This design was run with a modified .lib file in place of the original IHP SG13G2 PDK's. Gate delays, capacitances and power were changed (see the excerpt below), so these are not the results of the original IHP SG13G2. The PDK's .lef, .gds and wire RC files are unchanged.

### src/rtl/busarb_pkg.sv
// Shared definitions for the round-robin bus arbiter: FSM state encoding and
// the default core state code at which a core may yield the bus.
package busarb_pkg;

    typedef enum logic [1:0] {
        ST_WAIT   = 2'd0,
        ST_SWITCH = 2'd1,
        ST_SETTLE = 2'd2,
        ST_HOLD   = 2'd3
    } arb_state_t;

    // Decode stage (S_ID) of the core pipeline.
    localparam logic [3:0] DEFAULT_IDLE_STATE = 4'h1;

endpackage

### src/rtl/rr_pick.sv
// Combinational round-robin picker: first requester strictly after cur,
// scanning cur+1 upward and wrapping modulo N (N must be a power of two).
module rr_pick #(
    parameter int N  = 2,
    parameter int GW = $clog2(N)
) (
    input  logic [N-1:0]  req,
    input  logic [GW-1:0] cur,
    output logic [GW-1:0] next,
    output logic          valid
);

    logic [GW-1:0] idx;

    // Scan from the farthest candidate down so the nearest one wins.
    always_comb begin
        next  = cur;
        valid = 1'b0;
        idx   = '0;
        for (int unsigned k = N - 1; k >= 1; k--) begin
            idx = cur + GW'(k);
            if (req[idx]) begin
                next  = idx;
                valid = 1'b1;
            end
        end
    end

endmodule

### src/rtl/rr_bus_arbiter.sv
// N-core round-robin arbiter for the shared memory port; grant rotates only at a
// safe point. Optional macro BUSARB_LOCK_EN lets the granted core block preemption.
module rr_bus_arbiter
    import busarb_pkg::*;
#(
    parameter int              NCORES     = 2,
    parameter int              AW         = 32,
    parameter int              DW         = 32,
    parameter int              SW         = 4,
    parameter logic [SW-1:0]   IDLE_STATE = SW'(DEFAULT_IDLE_STATE),
    parameter int              MAX_HOLD   = 1,
    parameter int              GW         = $clog2(NCORES)
) (
    input  logic                 CLK,
    input  logic                 RST,
    input  logic                 init_done,
    input  logic [NCORES*SW-1:0] core_state,
    input  logic [NCORES-1:0]    core_req,
    input  logic [NCORES-1:0]    core_lock,
    input  logic [NCORES*AW-1:0] core_paddr,
    input  logic [NCORES*DW-1:0] core_wdata,
    input  logic [NCORES-1:0]    core_we,
    input  logic [NCORES-1:0]    core_le,
    input  logic [NCORES-1:0]    core_we_t,
    output logic [NCORES*DW-1:0] core_rdata,
    output logic [NCORES-1:0]    core_busy,
    output logic [AW-1:0]        mem_paddr,
    output logic [DW-1:0]        mem_wdata,
    output logic                 mem_we,
    output logic                 mem_le,
    output logic                 mem_we_t,
    input  logic [DW-1:0]        mem_rdata,
    input  logic                 mem_busy,
    output logic [GW-1:0]        grant,
    output logic [NCORES-1:0]    grant_oh
);

    localparam logic [7:0] HOLD_LIM = 8'(MAX_HOLD);

    arb_state_t    state;
    logic [7:0]    cnt;
    logic [SW-1:0] g_state;
    logic          yield_ok;
    logic          other_req;
    logic          lock_ok;
    logic          force_busy;
    logic [GW-1:0] pick_next;
    logic          pick_valid;

    always_comb begin
        mem_paddr = core_paddr[grant*AW +: AW];
        mem_wdata = core_wdata[grant*DW +: DW];
        mem_we    = core_we[grant];
        mem_le    = core_le[grant];
        mem_we_t  = core_we_t[grant];
        g_state   = core_state[grant*SW +: SW];
    end

    assign yield_ok  = (g_state == IDLE_STATE) && !mem_busy && !mem_we && !mem_le && !mem_we_t;
    assign other_req = |(core_req & ~grant_oh);

`ifdef BUSARB_LOCK_EN
    assign lock_ok = !core_lock[grant];
`else
    logic unused_lock;
    assign unused_lock = ^core_lock;
    assign lock_ok     = 1'b1;
`endif

    rr_pick #(
        .N  (NCORES),
        .GW (GW)
    ) u_pick (
        .req   (core_req),
        .cur   (grant),
        .next  (pick_next),
        .valid (pick_valid)
    );

    always_ff @(posedge CLK or posedge RST) begin
        if (RST) begin
            state    <= ST_WAIT;
            grant    <= '0;
            grant_oh <= NCORES'(1);
            cnt      <= '0;
        end else if (init_done) begin
            case (state)
                ST_WAIT: begin
                    if (yield_ok && other_req && lock_ok)
                        state <= ST_SWITCH;
                end
                ST_SWITCH: begin
                    // A requester that vanished since WAIT leaves the grant in place.
                    if (pick_valid) begin
                        grant    <= pick_next;
                        grant_oh <= NCORES'(1) << pick_next;
                    end
                    state <= ST_SETTLE;
                end
                ST_SETTLE: begin
                    cnt   <= '0;
                    state <= ST_HOLD;
                end
                ST_HOLD: begin
                    if (cnt < HOLD_LIM)
                        cnt <= cnt + 8'd1;
                    else
                        state <= ST_WAIT;
                end
                default: state <= ST_WAIT;
            endcase
        end
    end

    assign force_busy = (state == ST_SWITCH) || (state == ST_SETTLE);

    for (genvar i = 0; i < NCORES; i++) begin : g_route
        assign core_busy[i]            = grant_oh[i] ? (force_busy | mem_busy) : 1'b1;
        assign core_rdata[i*DW +: DW]  = grant_oh[i] ? mem_rdata : '0;
    end

`ifndef SYNTHESIS
    // A core sitting in decode must not have its bus strobes raised.
    always_ff @(posedge CLK) begin
        if (!RST && (g_state == IDLE_STATE) && (mem_we || mem_le || mem_we_t))
            $display("WARNING rr_bus_arbiter: core %0d in idle state with active bus at %0t", grant, $time);
    end
`endif

endmodule

### config.mk
export PLATFORM = ihp-sg13g2
export DESIGN_NAME = rr_bus_arbiter
export DESIGN_NICKNAME = d
export VERILOG_FILES = /design/src/rtl/busarb_pkg.sv /design/src/rtl/rr_pick.sv /design/src/rtl/rr_bus_arbiter.sv
export SDC_FILE = /design/constraint.sdc
export NUM_CORES = 1
export LEC_CHECK = 0
export ABC_AREA = 1
export ABC_CLOCK_PERIOD_IN_PS = 900
export BUFFER_PORTS_ARGS = -buffer_cell sg13g2_buf_2
export CAP_MARGIN = 10
export CORE_MARGIN = 20
export CORE_UTILIZATION = 33
export CTS_CLUSTER_DIAMETER = 60
export CTS_CLUSTER_SIZE = 5
export DETAILED_ROUTE_END_ITERATION = 16
export LIB_FILES = /design/modified/sg13g2_stdcell_typ_1p20V_25C.lib
export PLACE_DENSITY = 0.83
export SYNTH_ARGS = -nofsm -noshare
export SYNTH_HDL_FRONTEND = slang
export SYNTH_SLANG_ARGS = --single-unit
### constraint.sdc
create_clock -name CLK -period 0.9 [get_ports CLK]
set_input_delay 0.09 -clock CLK [delete_from_list [all_inputs] [get_ports CLK]]
set_output_delay 0.09 -clock CLK [all_outputs]
set_load 0.02 [all_outputs]
### ihp-sg13g2_excerpts/config.mk
# Excerpt of ihp-sg13g2/config.mk
# A value set with ?= is a default, which the design's own settings replace.
export DONT_USE_CELLS += \
sg13g2_lgcp_1 \
sg13g2_sighold \
sg13g2_slgcp_1 \
sg13g2_dfrbp_2
export CORE_MARGIN ?= 17.5
export PLACE_DENSITY ?= 0.65
export MIN_ROUTING_LAYER    ?= Metal2
export MAX_ROUTING_LAYER    ?= Metal5
### ihp-sg13g2_excerpts/tech.lef
# Excerpt of ihp-sg13g2/lef/sg13g2_tech.lef
LAYER Metal1
  TYPE ROUTING ;
  DIRECTION HORIZONTAL ;
  PITCH 0.42 ;
  WIDTH 0.16 ;
END Metal1
LAYER Metal2
  TYPE ROUTING ;
  DIRECTION VERTICAL ;
  PITCH 0.48 ;
  WIDTH 0.20 ;
END Metal2
LAYER Metal3
  TYPE ROUTING ;
  DIRECTION HORIZONTAL ;
  PITCH 0.42 ;
  WIDTH 0.20 ;
END Metal3
LAYER Metal4
  TYPE ROUTING ;
  DIRECTION VERTICAL ;
  PITCH 0.48 ;
  WIDTH 0.20 ;
END Metal4
LAYER Metal5
  TYPE ROUTING ;
  DIRECTION HORIZONTAL ;
  PITCH 0.42 ;
  WIDTH 0.20 ;
END Metal5
# Excerpt of ihp-sg13g2/lef/sg13g2_stdcell.lef
SITE CoreSite
  CLASS CORE ;
  SIZE 0.48 BY 3.78 ;
END CoreSite
### ihp-sg13g2_excerpts/setRC.tcl
# Excerpt of ihp-sg13g2/setRC.tcl
# Resistance in kohm and capacitance in pF, per um of wire. Final timing uses extracted values instead.
set_layer_rc -layer Metal2 -resistance 2.53519E-03 -capacitance 1.69121E-04
set_layer_rc -layer Metal3 -resistance 1.54329E-03 -capacitance 1.82832E-04
set_layer_rc -layer Metal4 -resistance 6.31424E-04 -capacitance 1.66454E-04
set_layer_rc -layer Metal5 -resistance 6.84051E-04 -capacitance 8.57431E-05
set_wire_rc -signal -resistance 2.07259E-03 -capacitance 1.73072E-04
set_wire_rc -clock -resistance 2.48603E-03 -capacitance 1.44812E-04
### ihp-sg13g2_excerpts/modified/cells.lib
/* Modified .lib (not the original IHP SG13G2 values) */
/* Excerpt of the modified library that the flow read. Cells: for some kinds of gate, the type with
   the most total area after synthesis (run 1). It also covers part of the worst setup path after
   synthesis (run 1). Some of that path's arcs have their delay table, with only the index points
   near the path's slews and loads. Of an arc's conditions, only those that set its delay on the
   path are kept. The other tables are samples, cut to their first index points. Other cells,
   attributes and tables are omitted. */
/* /design/modified/sg13g2_stdcell_typ_1p20V_25C.lib (modified) */
library (sg13g2_stdcell_typ_1p20V_25C) {
  delay_model : table_lookup;
  capacitive_load_unit (1,pf);
  leakage_power_unit : "1pW";
  time_unit : "1ns";
  voltage_unit : "1V";
  nom_voltage : 1.2;
  power_lut_template (POWER_7x7ds1) {
    variable_1 : input_transition_time;
    variable_2 : total_output_net_capacitance;
  }
  lu_table_template (TIMING_DELAY_7x7ds1) {
    variable_1 : input_net_transition;
    variable_2 : total_output_net_capacitance;
  }
  power_lut_template (passive_POWER_7x1ds1) {
    variable_1 : input_transition_time;
  }
  cell (sg13g2_a21o_1) {
    area : 12.7008;
    cell_leakage_power : 356.166;
    pin (X) {
      direction : "output";
      function : "((A1*A2)+B1)";
      timing () {
        related_pin : "A1";
        timing_sense : positive_unate;
        timing_type : combinational;
        cell_rise (TIMING_DELAY_7x7ds1) {
          index_1 ("0.0186, 0.0966");
          index_2 ("0.001, 0.0234, 0.039");
          values ( \
            "0.0767303, 0.143887, 0.185699", \
            "0.110811, 0.178086, 0.219878" \
          );
        }
      }
    }
    pin (A1) {
      direction : "input";
      capacitance : 0.00312522;
    }
    pin (A2) {
      direction : "input";
      capacitance : 0.00322844;
    }
    pin (B1) {
      direction : "input";
      capacitance : 0.00302637;
    }
  }
  cell (sg13g2_and2_1) {
    area : 9.072;
    cell_leakage_power : 381.18;
    pin (X) {
      direction : "output";
      function : "(A*B)";
      timing () {
        related_pin : "A";
        timing_sense : positive_unate;
        timing_type : combinational;
        cell_rise (TIMING_DELAY_7x7ds1) {
          index_1 ("0.0186, 0.0966");
          index_2 ("0.001, 0.0234, 0.039");
          values ( \
            "0.0483972, 0.0986099, 0.130513", \
            "0.0718957, 0.122819, 0.154667" \
          );
        }
      }
    }
    pin (A) {
      direction : "input";
      capacitance : 0.00249171;
    }
    pin (B) {
      direction : "input";
      capacitance : 0.0024854;
    }
  }
  cell (sg13g2_buf_8) {
    area : 23.5872;
    cell_leakage_power : 955.912;
    pin (X) {
      direction : "output";
      function : "A";
      timing () {
        related_pin : "A";
        timing_sense : positive_unate;
        timing_type : combinational;
        cell_rise (TIMING_DELAY_7x7ds1) {
          index_1 ("0.0186, 0.0966, 0.174");
          index_2 ("0.001, 0.1872");
          values ( \
            "0.0670445, 0.154453", \
            "0.112414, 0.201234", \
            "0.141931, 0.233107" \
          );
        }
      }
    }
    pin (A) {
      direction : "input";
      capacitance : 0.00848012;
    }
  }
  cell (sg13g2_dfrbpq_1) {
    area : 48.9888;
    cell_leakage_power : 653.46;
    pin (Q) {
      direction : "output";
      function : "IQ";
      timing () {
        related_pin : "CLK";
        timing_sense : non_unate;
        timing_type : rising_edge;
        cell_rise (TIMING_DELAY_7x7ds1) {
          index_1 ("0.0186, 0.0966");
          index_2 ("0.0234, 0.039");
          values ( \
            "0.188323, 0.225141", \
            "0.220747, 0.257664" \
          );
        }
      }
    }
    pin (CLK) {
      direction : "input";
      capacitance : 0.00337901;
      internal_power () {
        rise_power (passive_POWER_7x1ds1) {
          index_1 ("0.0186, 0.0966");
          values ( \
            "0.0106049, 0.0102341" \
          );
        }
      }
    }
    pin (D) {
      direction : "input";
      capacitance : 0.00173194;
    }
    pin (RESET_B) {
      direction : "input";
      capacitance : 0.00620573;
    }
    ff (IQ,IQN) {
      clear : "RESET_B'";
      clocked_on : "CLK";
      next_state : "D";
    }
  }
  cell (sg13g2_inv_1) {
    area : 5.4432;
    cell_leakage_power : 119.076;
    pin (Y) {
      direction : "output";
      function : "!(A)";
      timing () {
        related_pin : "A";
        timing_sense : negative_unate;
        timing_type : combinational;
        cell_rise (TIMING_DELAY_7x7ds1) {
          index_1 ("0.0186, 0.0966");
          index_2 ("0.001, 0.0234, 0.039");
          values ( \
            "0.0158348, 0.0653706, 0.0986655", \
            "0.0306717, 0.0980818, 0.132703" \
          );
        }
      }
    }
    pin (A) {
      direction : "input";
      capacitance : 0.0028101;
    }
  }
  cell (sg13g2_mux2_1) {
    area : 18.144;
    cell_leakage_power : 539.482;
    pin (X) {
      direction : "output";
      function : "(!S*A0)+(S*A1)";
      timing () {
        related_pin : "S";
        timing_sense : negative_unate;
        timing_type : combinational;
        when : "(A0 * !A1)";
        cell_fall (TIMING_DELAY_7x7ds1) {
          index_1 ("0.0186, 0.0966");
          index_2 ("0.001, 0.0234, 0.039");
          values ( \
            "0.133063, 0.196497, 0.231179", \
            "0.165112, 0.228477, 0.263276" \
          );
        }
      }
      internal_power () {
        related_pin : "S";
        rise_power (POWER_7x7ds1) {
          index_1 ("0.0186, 0.0966, 0.174");
          index_2 ("0.001, 0.0234, 0.039");
          values ( \
            "0.00735218, 0.00766047, 0.00768274", \
            "0.0072782, 0.00757085, 0.00761816", \
            "0.00725293, 0.00748823, 0.00753813" \
          );
        }
      }
    }
    pin (A0) {
      direction : "input";
      capacitance : 0.00347569;
    }
    pin (A1) {
      direction : "input";
      capacitance : 0.00360576;
    }
    pin (S) {
      direction : "input";
      capacitance : 0.00631289;
    }
  }
  cell (sg13g2_nand3_1) {
    area : 9.072;
    cell_leakage_power : 196.166;
    pin (Y) {
      direction : "output";
      function : "!(A*B*C)";
      timing () {
        related_pin : "A";
        timing_sense : negative_unate;
        timing_type : combinational;
        cell_rise (TIMING_DELAY_7x7ds1) {
          index_1 ("0.0186, 0.0966, 0.174");
          index_2 ("0.001, 0.0234, 0.039");
          values ( \
            "0.0210073, 0.0732975, 0.108753", \
            "0.0404212, 0.108542, 0.145138", \
            "0.0500548, 0.136549, 0.177362" \
          );
        }
      }
    }
    pin (A) {
      direction : "input";
      capacitance : 0.00354212;
    }
    pin (B) {
      direction : "input";
      capacitance : 0.00370167;
    }
    pin (C) {
      direction : "input";
      capacitance : 0.00366438;
    }
  }
  cell (sg13g2_nor2_1) {
    area : 7.2576;
    cell_leakage_power : 136.824;
    pin (Y) {
      direction : "output";
      function : "!(A+B)";
      timing () {
        related_pin : "A";
        timing_sense : negative_unate;
        timing_type : combinational;
        cell_rise (TIMING_DELAY_7x7ds1) {
          index_1 ("0.0186, 0.0966, 0.174");
          index_2 ("0.001, 0.0234, 0.039");
          values ( \
            "0.0474011, 0.195396, 0.296846", \
            "0.07414, 0.230565, 0.332357", \
            "0.0886688, 0.261251, 0.364341" \
          );
        }
      }
      internal_power () {
        related_pin : "B";
        rise_power (POWER_7x7ds1) {
          index_1 ("0.0186, 0.0966, 0.174");
          index_2 ("0.001, 0.0234");
          values ( \
            "0.0025335, 0.00300736", \
            "0.00243888, 0.00272008", \
            "0.00261365, 0.00269499" \
          );
        }
      }
    }
    pin (A) {
      direction : "input";
      capacitance : 0.0026758;
    }
    pin (B) {
      direction : "input";
      capacitance : 0.00256877;
    }
  }
  cell (sg13g2_o21ai_1) {
    area : 9.072;
    cell_leakage_power : 225.419;
    pin (Y) {
      direction : "output";
      function : "!((A1+A2)*B1)";
      timing () {
        related_pin : "A1";
        timing_sense : negative_unate;
        timing_type : combinational;
        cell_rise (TIMING_DELAY_7x7ds1) {
          index_1 ("0.0186, 0.0966, 0.174");
          index_2 ("0.001, 0.0234");
          values ( \
            "0.0761993, 0.254935", \
            "0.108697, 0.291876", \
            "0.129828, 0.323492" \
          );
        }
      }
    }
    pin (A1) {
      direction : "input";
      capacitance : 0.00431558;
    }
    pin (A2) {
      direction : "input";
      capacitance : 0.00427597;
    }
    pin (B1) {
      direction : "input";
      capacitance : 0.00410833;
    }
  }
  cell (sg13g2_or2_1) {
    area : 9.072;
    cell_leakage_power : 176.938;
    pin (X) {
      direction : "output";
      function : "(A+B)";
      timing () {
        related_pin : "A";
        timing_sense : positive_unate;
        timing_type : combinational;
        cell_rise (TIMING_DELAY_7x7ds1) {
          index_1 ("0.0186, 0.0966, 0.174");
          index_2 ("0.001, 0.0234");
          values ( \
            "0.0450934, 0.0978728", \
            "0.0748243, 0.128022", \
            "0.0939976, 0.147891" \
          );
        }
      }
    }
    pin (A) {
      direction : "input";
      capacitance : 0.00293781;
    }
    pin (B) {
      direction : "input";
      capacitance : 0.00273357;
    }
  }
  cell (sg13g2_xnor2_1) {
    area : 14.5152;
    cell_leakage_power : 512.237;
    pin (Y) {
      direction : "output";
      function : "!(A^B)";
      timing () {
        related_pin : "A";
        timing_sense : non_unate;
        timing_type : combinational;
        cell_rise (TIMING_DELAY_7x7ds1) {
          index_1 ("0.0186, 0.0966, 0.174");
          index_2 ("0.001, 0.0234");
          values ( \
            "0.0543961, 0.186415", \
            "0.0819378, 0.218583", \
            "0.0990472, 0.246367" \
          );
        }
      }
    }
    pin (A) {
      direction : "input";
      capacitance : 0.00500339;
    }
    pin (B) {
      direction : "input";
      capacitance : 0.0045286;
    }
  }
}
The following results are with the modified .lib, not the original.
# --- Word-level counts from Yosys, hierarchy flattened ---
# Cells that the tools add are included.
totals:
  reg_bits: 13
  input_bits: 182
  output_inout_bits: 136
  word_cells: 58
classes:
  add_sub_neg: 2
  n_lt_le_gt_ge: 3
  eq_ne: 7
  shifts: 4
  mux: 19
  bitwise: 3
  reduce_logical: 16
ops:
  columns: ["operator", "count"]
  rows:
  - ["64-bit by 7-bit variable part select with 32-bit output", 2]
  - ["32-bit two-way mux", 2]
  - ["8-bit one-hot mux with 2 select lines", 1]
  - ["1-bit two-way mux", 12]
  - ["3-bit AND reduction", 3]
  - ["8-bit by 1-bit adder with 8-bit output, second input constant", 1]
  - ["8-bit by 1-bit less-than comparator with 1-bit output, second input constant", 1]
  - ["8-bit two-way mux", 1]
  - ["2-bit one-hot mux with 4 select lines", 1]
  - ["8-bit by 4-bit variable part select with 4-bit output", 1]
  - ["2-bit != test, second input constant", 3]
  - ["1-bit logical AND", 5]
  - ["2-bit equality test, second input constant", 2]
  - ["4-bit by 1-bit equality test with 1-bit output, second input constant", 1]
  - ["1-bit zero test", 4]
  - ["1-bit by 2-bit less-than comparator with 1-bit output, second input constant", 2]
  - ["2-bit two-way mux", 2]
  - ["2-bit AND", 1]
  - ["2-bit by 1-bit equality test with 1-bit output, second input constant", 1]
  - ["2-bit zero test", 1]
  - ["2-bit NOT", 1]
  - ["2-bit nonzero test", 1]
  - ["2-bit OR reduction", 1]
  - ["1-bit by 1-bit << shifter with 2-bit output, first input constant", 1]
  - ["3 further kinds", 3]

# --- Depth between registers and ports, before layout ---
# Gate-level depths: netlist (run 1).
depth:
  ltp_word: 9
  ltp_mapped: 11

# --- By module ---
# Synthesis (run 1) repeated with hierarchy kept, for this count alone.
unflattened:
  hier_cells: 276
  hier_area_um2: 3349.4
by_module_without_submodules:
  columns: ["mod", "instances", "cells_per_inst", "area_per_inst_um2", "seq_area_each_um2"]
  rows:
  - ["rr_bus_arbiter", 1, 269, 3296.8, 587.9]
  - ["rr_pick", 1, 7, 52.6, 0.0]

# --- Least setup slack after synthesis (run 1) ---
# No wires, ideal clock.
synth_path:
  kind: "reg-to-output"
  from: "register grant"
  to: "output mem_paddr[13]"
  arrival_time_ns: 0.787
  t_required_ns: 0.810
  slack_ns: 0.023
  stages_incl_launch_ff: 5
  cell_sequence: "dfrbpq_1 -> buf_8 -> buf_8 -> buf_8 -> mux2_1"
synth_between:
  elab_chain_cells: 1
synth_rtl:
  columns: ["element", "line", "source"]
  rows:
  - ["from (decl)", "rr_bus_arbiter.sv:34", "output logic [GW-1:0] grant,"]
  - ["from (signal assigned)", "rr_bus_arbiter.sv:95", "grant <= pick_next;"]
  - ["64-bit by 7-bit variable part select with 32-bit output", "rr_bus_arbiter.sv:51", "mem_paddr = core_paddr[grant*AW +: AW];"]
  - ["to (decl)", "rr_bus_arbiter.sv:27", "output logic [AW-1:0] mem_paddr,"]
# Every way passes these cells.

# --- Use of the excerpt's cells after synthesis (run 1) ---
synth_cells_by_type:
  columns: ["cell", "count", "area_um2"]
  rows:
  - ["mux2_1", 64, 1161.2]
  - ["dfrbpq_1", 12, 587.9]
  - ["nor2_1", 71, 515.3]
  - ["inv_1", 51, 277.6]
  - ["buf_8", 7, 165.1]
  - ["nand3_1", 16, 145.2]
  - ["and2_1", 2, 18.1]
  - ["o21ai_1", 2, 18.1]
  - ["xnor2_1", 1, 14.5]
  - ["a21o_1", 1, 12.7]
  - ["or2_1", 1, 9.1]
  - ["types not in the excerpt (11)", 42, 408.2]
  - ["all cells", 270, 3333.1]

# --- Cell delays on the worst setup path before layout (run 1) ---
# No wires, ideal clock.
synth_launch:
  kind: "reg-to-output"
  launch_clock_arrival_ns: 0.0000
synth_path_arcs:
  columns: ["cell", "pins", "edge_in_out", "input_slew_ns", "fanout", "output_load_pF", "arc_delay_ns"]
  rows:
  - ["dfrbpq_1", "CLK -> Q", "rise -> rise", 0.0000, 3, 0.0309, 0.1983]
  - ["buf_8", "A -> X", "rise -> rise", 0.1132, 8, 0.0533, 0.1438]
  - ["buf_8", "A -> X", "rise -> rise", 0.0520, 10, 0.0750, 0.1214]
  - ["buf_8", "A -> X", "rise -> rise", 0.0615, 10, 0.0637, 0.1217]
  - ["mux2_1", "S -> X", "rise -> fall", 0.0555, 1, 0.0200, 0.2020]
synth_capture:
  arrival_time_ns: 0.7872
  t_required_ns: 0.8100
  slack_ns: 0.0228

The following results are with the modified .lib, not the original.
==> run_results.csv, run 1 <==
group,metric,value,unit
clock_tree,cts_max_level,1,
worst_setup_path,rrSetupSlack,-0.20,ns
clock_tree,numCtsBuffers,3,
logic_synthesis,syn-num-nets,452,
sta,period_minus_slack,1.137,ns
sta,fin_crit_sh,126.3,%
power_and_ir_drop,power.density,1365,mW/mm^2
logic_synthesis,synth_top_area_cell,"mux2_1",
power_and_ir_drop,p_sw,4454,uW
global_route,grt_pass1_vias,3395,
floorplan,dieArea,0.01974,mm^2
placement,preCtsSetupSlack,0.01769,ns
sta,grt_setup_unrepaired,"true",
placement,port_buffers,315,
worst_setup_path,crit_type,"reg -> out",
sta,finalClockSkew,0.0009609,ns
floorplan,die_x,140.5,um
logic_synthesis,avgSynthCellArea,12.34,um^2
layout,n_antenna_cell,0,
placement,placedInstanceArea,0.006381,mm^2
drt,antenna_left,0,
outcome,status,"complete, but fails checks",
floorplan,initial_utilization,35.16,%
layout,syn2layout_area_growth,159.1,%
placement,hpwl,17750,um
sta,drv_slew,0,
worst_setup_path,startpoint_type,"register",
sta,max_slew_margin,87.46,%
floorplan,ios,318,
global_route,groute.usage.overall,16.86,%
floorplan,nWellTaps,0,
logic_synthesis,synth_cell_types,22,
drt,drc,0,
power_and_ir_drop,power_frac_comb,89.5,%
placement,place_inst,605,
clock_tree,ctsHoldBuffers,0,
sta,fmax,0.8796,GHz
drt,maxUsedRoutingLayer,"Metal5",
logic_synthesis,synth_flop_cell,"dfrbpq_1",
logic_synthesis,yosys_warnings,1,
power_and_ir_drop,peakVddDrop,19810,uV
logic_synthesis,synth_seq_cells,12,
placement,gp_congestion,0.7814,
logic_synthesis,synth.most_common_cell,"nor2_1",
clock_tree,clk_latency,0.21,ns
drt,drt_first_pass_iters,4,
clock_tree,cts_root_buf,"buf_4",
sta,finalSetupViolCount,141,
worst_setup_path,cp.required,0.81,ns
logic_synthesis,synth_common_cells,"71 x nor2_1, 64 x mux2_1, 51 x inv_1",
floorplan,core,0.009480,mm^2
clock_tree,cts_num_sinks,12,
logic_synthesis,syn_inst,270,
worst_setup_path,cp-end-kind,"output port",
drt,avgViaCountPerCell,6.295,
global_route,grt_pass1_wl,34060,um
drt,dr_wl_metal4,3652,um
power_and_ir_drop,power,11790,uW
layout,layout.nets,808,
logic_synthesis,syn_area,0.003333,mm^2
logic_synthesis,yosys.area.top_type_share,34.84,%
logic_synthesis,yosysSeqAreaShare,17.64,%
sta,tightest_slew,0.3144,ns
clock_tree,clockBufferDepth,2,
power_and_ir_drop,internal_power,7333,uW
outcome,violations,"setup timing",
power_and_ir_drop,clkPwrFrac,2.3,%
drt,wl,29360,um
worst_setup_path,cp.arrival,1.05,ns
drt,vias,3928,
logic_synthesis,synth_area_leaders,"mux2_1 35%, dfrbpq_1 18%, nor2_1 15%",
drt,dr_wl_metal3,12770,um
sta,drv_fanout,0,
global_route,overflow,0,
global_route,grt_max_degree,9,
drt,drtIter0Drc,403,
layout,fin_cells,624,
global_route,antenna_found_initial,0,
power_and_ir_drop,sw_frac_of_total,37.78,%
layout,stdcell_area,0.008635,mm^2
sta,worst_slack,-0.2368,ns
power_and_ir_drop,p_seq_share,8.2,%
clock_tree,cts.clk_slew.worst_paths,0.06,ns
min_path,worstHoldPathType,"in -> reg",
layout,drive_gt1_share,66.51,%
drt,wl_per_cell,47.04,um
sta,hold_viol_final,0,
worst_setup_path,cp_max_fo,8,
drt,wl_metal2,12770,um
run,max-cap-violations,0,
floorplan,fp-row-count,25,
layout,nFillCells,199,
clock_tree,cts_tree,"built",
power_and_ir_drop,power.leakage,0.3061,uW
floorplan,fp.dieH,140.5,um
registers in the layout, indices dropped and copies added, names as in the netlist:
| signal | flops |
|---|---|
| cnt | 8 |
| state | 2 |
| grant | 1 |
| grant_oh | 1 |
worst max-delay path, cell delays in order, from the launching register on:
cell and delay [ns]:
dfrbpq_2 0.22, buf_8 0.14, inv_8 0.04, buf_16 0.10, buf_8 0.10, nor2_2 0.10
buf_8 0.13
power by group through the flow:
stage               clock, uW  combinational (uW)  sequential (uW)
CTS                       274                9100              946
detailed placement          0                5960              927
global route              282               10800              969
floorplan                   0                3520              895
global placement            0                5840              924
finish                    272               10500              965
repair_timing:
| item | 4_1_cts | 5_1_grt |
|---|---|---|
| resized for setup | 159 | 45 |
| pin swaps | 30 | 14 |
| endpoints found under the hold margin | 0 | 0 |
| setup buffers | 9 | 10 |
| cloned | 0 | 0 |
| setup endpoints to repair | 133 | 140 |
final timing paths:
kind | startpoint | to | cells past startpoint
worst min-delay path | init_done | state[1] | 3
min in group asynchronous | RST | cnt[4] | 2
worst max-delay path | grant | core_rdata[49] | 6
max in group asynchronous | RST | state[1] | 3
worst max register to register | grant | state[0] | 11
worst min register to register | cnt[3] | cnt[3] | 2
cell families (layout without fill, tap and decap cells):
family	after synthesis	in the layout	share of synthesized area [%]
and+or+nand+nor	119	119	27.98
AOI/OAI and AO/OA	3	3	0.9254
buffers and inverters	71	425	18.18
muxes	64	64	34.84
xor gates and xnor gates	1	1	0.4355
DFF	12	12	17.64
through the flow:
step           utilization (%)  hold WS (ns)  setup TNS, ns
6_report                 91.08        0.1423         -18.69
5_1_grt                  91.08        0.1585         -22.44
4_1_cts                  86.83       0.07454         -12.57
3_5_place_dp             67.31        0.2213              0
3_3_place_gp             67.31        0.2202              0
2_1_floorplan                -        0.1769              0
placed cells by master, fill, tap and decap left out, drive strengths merged:
cell	n
dfrbpq	12
nand2	22
or2	1
a21o	1
nor2	72
and2	2
buf	373
mux2	64
inv	52
xnor2	1
o21ai	2
nor3	1
nand2b	4
nand4	1
nand3	16
layer usage:
layer	up-vias	track usage [%]
Metal1	1555	-
Metal2	1946	41.42
Metal3	415	25.67
Metal4	12	2.670
Metal5	-	0
cell type report:
class / count / area [um^2] / area share (%)
timing repair buffer: 370 / 5396 / 62.49
multi-input combinational: 187 / 2297 / 26.60
sequential: 12 / 595.1 / 6.892
inverter: 52 / 303.0 / 3.509
clock buffer: 3 / 43.55 / 0.5043
No activity file was read; power rests on OpenSTA's default activity.
==> run 2: changes to the inputs <==
CELL_PAD_IN_SITES_DETAIL_PLACEMENT = 1   (was default)
CELL_PAD_IN_SITES_GLOBAL_PLACEMENT = 1   (was default)
CORE_UTILIZATION = 20   (was 33)
MAX_ROUTING_LAYER = Metal4   (was default)
PLACE_DENSITY = default   (was 0.83)
PLACE_DENSITY_LB_ADDON = 0.1   (was default)
The following results are with the modified .lib, not the original.
==> run 2 against run 1 <==
- design area is 1.7% lower
- clock-buffer cell count stayed put
- clock power is 1% lower
- non-clock buffer count is 10 lower
- critical path type unchanged
- the run still ends with setup timing unresolved
- clock skew is 0.0031 ns higher
- utilization is 38 points lower
- largest cell class unchanged
==> run_results.csv, run 2 (synthesis results as in run 1) <==
group,metric,value,unit
layout,syn2layout_area_growth,154.7,%
clock_tree,clockBufferDepth,2,
drt,vias,2908,
power_and_ir_drop,power.density,1304,mW/mm^2
drt,drt_first_pass_iters,4,
min_path,worst_hold_path.endpoint,"state[1]",
power_and_ir_drop,power.leakage,0.7017,uW
sta,drv_fanout,0,
drt,dr_wl_metal4,133,um
drt,maxUsedRoutingLayer,"Metal4",
drt,wl_metal2,12040,um
sta,fin_crit_sh,122.4,%
floorplan,fp-row-count,33,
outcome,status,"complete, but fails checks",
placement,port_buffers,315,
worst_setup_path,crit_start,"grant",
global_route,overflow,0,
power_and_ir_drop,peakVddDrop,16300,uV
global_route,grt_pass1_vias,3028,
floorplan,core,0.01605,mm^2
worst_setup_path,reg2reg_from,"grant",
layout,largest_registers,"cnt (8), state (2)",
clock_tree,numCtsBuffers,3,
floorplan,dieArea,0.02859,mm^2
drt,drc,0,
power_and_ir_drop,p_seq_share,8.4,%
clock_tree,cts_max_level,1,
power_and_ir_drop,p_sw,3849,uW
min_path,holdPathStages,3,
floorplan,ios,318,
drt,avgViaCountPerCell,4.736,
min_path,worstHoldPathType,"in -> reg",
sta,finalSetupViolCount,132,
placement,gp_congestion,0.8515,
layout,n_antenna_cell,0,
layout,stdcell_area,0.008488,mm^2
worst_setup_path,crit_type,"reg -> out",
global_route,grt_max_degree,9,
sta,fin_tns_setup,-14.19,ns
sta,worst_slack,-0.2014,ns
clock_tree,ctsHoldBuffers,0,
sta,drv_slew,0,
placement,hpwl,17530,um
worst_setup_path,startpoint_type,"register",
clock_tree,clk_latency,0.21,ns
worst_setup_path,cp-end-kind,"output port",
floorplan,nWellTaps,0,
global_route,antenna_found_initial,0,
worst_setup_path,cp.required,0.81,ns
floorplan,initial_utilization,20.77,%
worst_setup_path,cp.arrival,1.01,ns
layout,top_register,"cnt",
layout,drive_gt1_share,64.98,%
global_route,groute.usage.overall,12.72,%
run,max-cap-violations,0,
drt,antenna_left,0,
sta,period_minus_slack,1.101,ns
drt,dr_wl_metal3,8925,um
layout,final_util,52.89,%
clock_tree,cts_tree,"built",
layout,largest_reg_flops,8,
outcome,violations,"setup timing",
layout,layout.nets,798,
global_route,grt_pass1_wl,28060,um
layout,layout_commonest_cell,"buf_2",
floorplan,fp.dieH,169.1,um
drt,wl,21100,um
worst_setup_path,reg2regPathDepth,10,
clock_tree,cts_root_buf,"buf_4",
floorplan,die_x,169.1,um
layout,final_cell_mix,"230 x buf_2, 98 x buf_8, 64 x mux2_1",
worst_setup_path,r2r-end,"state[0]",
worst_setup_path,cp_max_fo,8,
power_and_ir_drop,power_frac_comb,89.2,%
sta,finalClockSkew,0.004080,ns
sta,hold_viol_final,0,
worst_setup_path,rrSetupSlack,-0.02,ns
layout,nFillCells,1136,
drt,wl_per_cell,34.37,um
power_and_ir_drop,sw_frac_of_total,34.78,%
sta,grt_setup_unrepaired,"true",
sta,tightest_slew,0.2646,ns
sta,fmax,0.9080,GHz
drt,drtIter0Drc,144,
power_and_ir_drop,internal_power,7216,uW
clock_tree,cts_num_sinks,12,
sta,max_slew_margin,89.45,%
power_and_ir_drop,power,11070,uW
min_path,hold_start,"init_done",
placement,placedInstanceArea,0.006303,mm^2
clock_tree,cts.clk_slew.worst_paths,0.06,ns
power_and_ir_drop,clkPwrFrac,2.4,%
==> run 2: cell count changes in the layout (fill, tap and decap cells not counted), sizes merged <==
cell / delta
buf: -10
==> run 2: repair_timing <==
| item | CTS | global route |
|---|---|---|
| pin swaps | 32 | 5 |
| setup buffers | 9 | 10 |
| setup endpoints to repair | 132 | 135 |
| resized for setup | 149 | 35 |
==> run 2: worst max-delay path by stage <==
stage                                end
after floorplan            mem_paddr[13]
after global placement    core_rdata[32]
after detailed placement  core_rdata[59]
after CTS                   mem_wdata[0]
after global routing        mem_wdata[1]
final                       mem_wdata[1]
==> run 2: power groups by stage <==
stage                     sequential (uW)  clock (uW)  combinational [uW]
after global routing                  934         295               10300
after global placement                931           0                5860
final                                 925         268                9870
after detailed placement              936           0                5910
after floorplan                       895           0                3520
after CTS                             936         277                8830
==> run 2: worst max-delay path, stage by stage (launching register included) <==
cell and delay (ns):
dfrbpq_2 0.19, buf_8 0.11, buf_16 0.10, buf_16 0.09, mux2_1 0.18, buf_8 0.11
==> run 2: per-layer routing <==
metal	up-vias	GRT usage, %
Metal5	-	-
Metal4	0	0
Metal3	28	13.70
Metal1	1535	-
Metal2	1345	24.14
==> run 2: layout make-up <==
class                   instances  area, um^2  share of cell area (%)
repair buffers                360        5284                   62.25
multi-input cells             187        2270                   26.74
inverters                      52       297.6                   3.506
flip-flops and latches         12       593.3                   6.990
clock buffers                   3       43.55                  0.5130
==> run 2: stage by stage <==
stage,setup slack (ns),hold slack [ns],cells
4_1_cts,-0.1963,0.08369,605
6_report,-0.2014,0.08987,614
5_1_grt,-0.2429,0.09701,614
3_5_place_dp,-0.05908,0.2245,593
2_1_floorplan,0.02278,0.1769,270
3_3_place_gp,-0.01401,0.2203,593
==> run 3: changes to the inputs <==
MAX_ROUTING_LAYER = default   (was Metal4)
The following results are with the modified .lib, not the original.
==> run 3 against run 2 <==
- the run still ends with setup timing unresolved
- wire length barely moved
- clock power barely moved
- register-to-register slack barely moved
- sequential power barely moved
- clock-buffer cell count did not move
- critical path type unchanged
- largest cell class unchanged
==> run_results.csv, run 3 (synthesis results as in run 1) <==
group,metric,value,unit
drt,wl,21110,um
sta,max_slew_margin,89.43,%
sta,finalSetupViolCount,131,
layout,drive_gt1_share,64.98,%
worst_setup_path,cp.required,0.81,ns
clock_tree,cts_tree,"built",
sta,fmax,0.9101,GHz
drt,drt_first_pass_iters,4,
layout,nFillCells,1136,
sta,drv_fanout,0,
drt,drtIter0Drc,139,
layout,final_cell_mix,"230 x buf_2, 98 x buf_8, 64 x mux2_1",
clock_tree,clk_latency,0.21,ns
sta,grt_setup_unrepaired,"true",
global_route,grt_pass1_vias,2996,
sta,finalClockSkew,0.002225,ns
outcome,status,"complete, but fails checks",
layout,layout_commonest_cell,"buf_2",
sta,worst_slack,-0.1988,ns
drt,wl_per_cell,34.38,um
worst_setup_path,cp_max_fo,8,
drt,dr_wl_metal4,68,um
outcome,violations,"setup timing",
placement,port_buffers,315,
sta,fin_crit_sh,122.1,%
worst_setup_path,crit_type,"reg -> out",
sta,hold_ws,0.08929,ns
run,max-cap-violations,0,
clock_tree,clockBufferDepth,2,
drt,antenna_left,0,
clock_tree,cts_max_level,1,
sta,tightest_slew,0.2650,ns
floorplan,core,0.01605,mm^2
min_path,worstHoldPathType,"in -> reg",
placement,gp_congestion,0.6730,
sta,period_minus_slack,1.099,ns
worst_setup_path,cp.arrival,1.01,ns
layout,top_register,"cnt",
floorplan,initial_utilization,20.77,%
drt,wl_metal2,12100,um
power_and_ir_drop,power.leakage,0.7017,uW
power_and_ir_drop,peakVddDrop,16330,uV
sta,fin_tns_setup,-13.99,ns
worst_setup_path,cp-end-kind,"output port",
clock_tree,cts_num_sinks,12,
global_route,groute.usage.overall,9.146,%
layout,largest_reg_flops,8,
clock_tree,ctsHoldBuffers,0,
drt,drc,0,
worst_setup_path,max_stage_delay,0.19,ns
global_route,overflow,0,
worst_setup_path,startpoint_type,"register",
worst_setup_path,critical-path-slowest-cell,"dfrbpq_2",
global_route,grt_max_degree,9,
sta,drv_slew,0,
power_and_ir_drop,power.density,1303,mW/mm^2
clock_tree,cts_root_buf,"buf_4",
layout,syn2layout_area_growth,154.7,%
clock_tree,cts.clk_slew.worst_paths,0.06,ns
placement,hpwl,17530,um
worst_setup_path,path_cells,"buf_8 > buf_16 > buf_16 > mux2_1 > buf_8",
global_route,grt_pass1_wl,27960,um
drt,vias,2887,
clock_tree,numCtsBuffers,3,
layout,layout.nets,798,
layout,n_antenna_cell,0,
sta,hold_viol_final,0,
global_route,antenna_found_initial,0,
floorplan,die_x,169.1,um
floorplan,nWellTaps,0,
floorplan,fp.dieH,169.1,um
layout,largest_registers,"cnt (8), state (2)",
floorplan,dieArea,0.02859,mm^2
drt,avgViaCountPerCell,4.702,
drt,dr_wl_metal3,8937,um
floorplan,fp-row-count,33,
floorplan,ios,318,
layout,final_util,52.89,%
==> run 3: metrics by stage <==
| stage | power, uW | cell area (um^2) | std cells | setup slack (ns) |
|---|---|---|---|---|
| 2_1_floorplan | 4411 | 3333 | 270 | 0.02278 |
| 3_3_place_gp | 6796 | 6303 | 593 | -0.01401 |
| 3_5_place_dp | 6849 | 6303 | 593 | -0.05908 |
| 4_1_cts | 10040 | 8002 | 605 | -0.1963 |
| 5_1_grt | 11490 | 8488 | 614 | -0.2430 |
| 6_report | 11060 | 8488 | 614 | -0.1988 |
==> run 3: critical path: cells and delay by family, from the launching register on <==
kind	cells	cell delay, ns
DFF	1	0.19
buffers and inverters	4	0.41
muxes	1	0.18
==> run 3: final cells by class <==
class	count	area, um^2	area share (%)
flip-flops and latches	12	593.3	6.990
repair buffers	360	5284	62.25
multi-input cells	187	2270	26.74
clock buffers	3	43.55	0.5130
inverters	52	297.6	3.506
==> run 3: worst paths after layout <==
check,from,endpoint,slack (ns),cells past startpoint
worst max register to register,grant,state[0],-0.02,10
max in group asynchronous,RST,cnt[5],0.59,3
worst min register to register,cnt[1],cnt[1],0.24,2
worst min-delay path,init_done,state[1],0.09,3
worst max-delay path,grant,mem_wdata[1],-0.20,5
min in group asynchronous,RST,cnt[2],0.16,2
==> run 3: timing repair <==
action	CTS	global route
pin swaps	32	5
cloned	0	0
setup endpoints to repair	132	135
setup buffers	9	10
gates resized for setup	149	35
==> run 3: metal layers <==
layer	part of all wire, %	track usage [%]	up-vias
Metal5	0	0	-
Metal4	0.32	0	0
Metal3	42	13.71	20
Metal2	57	24.12	1331
Metal1	-	-	1536
==> run 3: power by group <==
part / switching, uW / internal [uW]
logic: 3640 / 6230
registers: 82.4 / 843
clock network: 120 / 146
total: 3840 / 7220
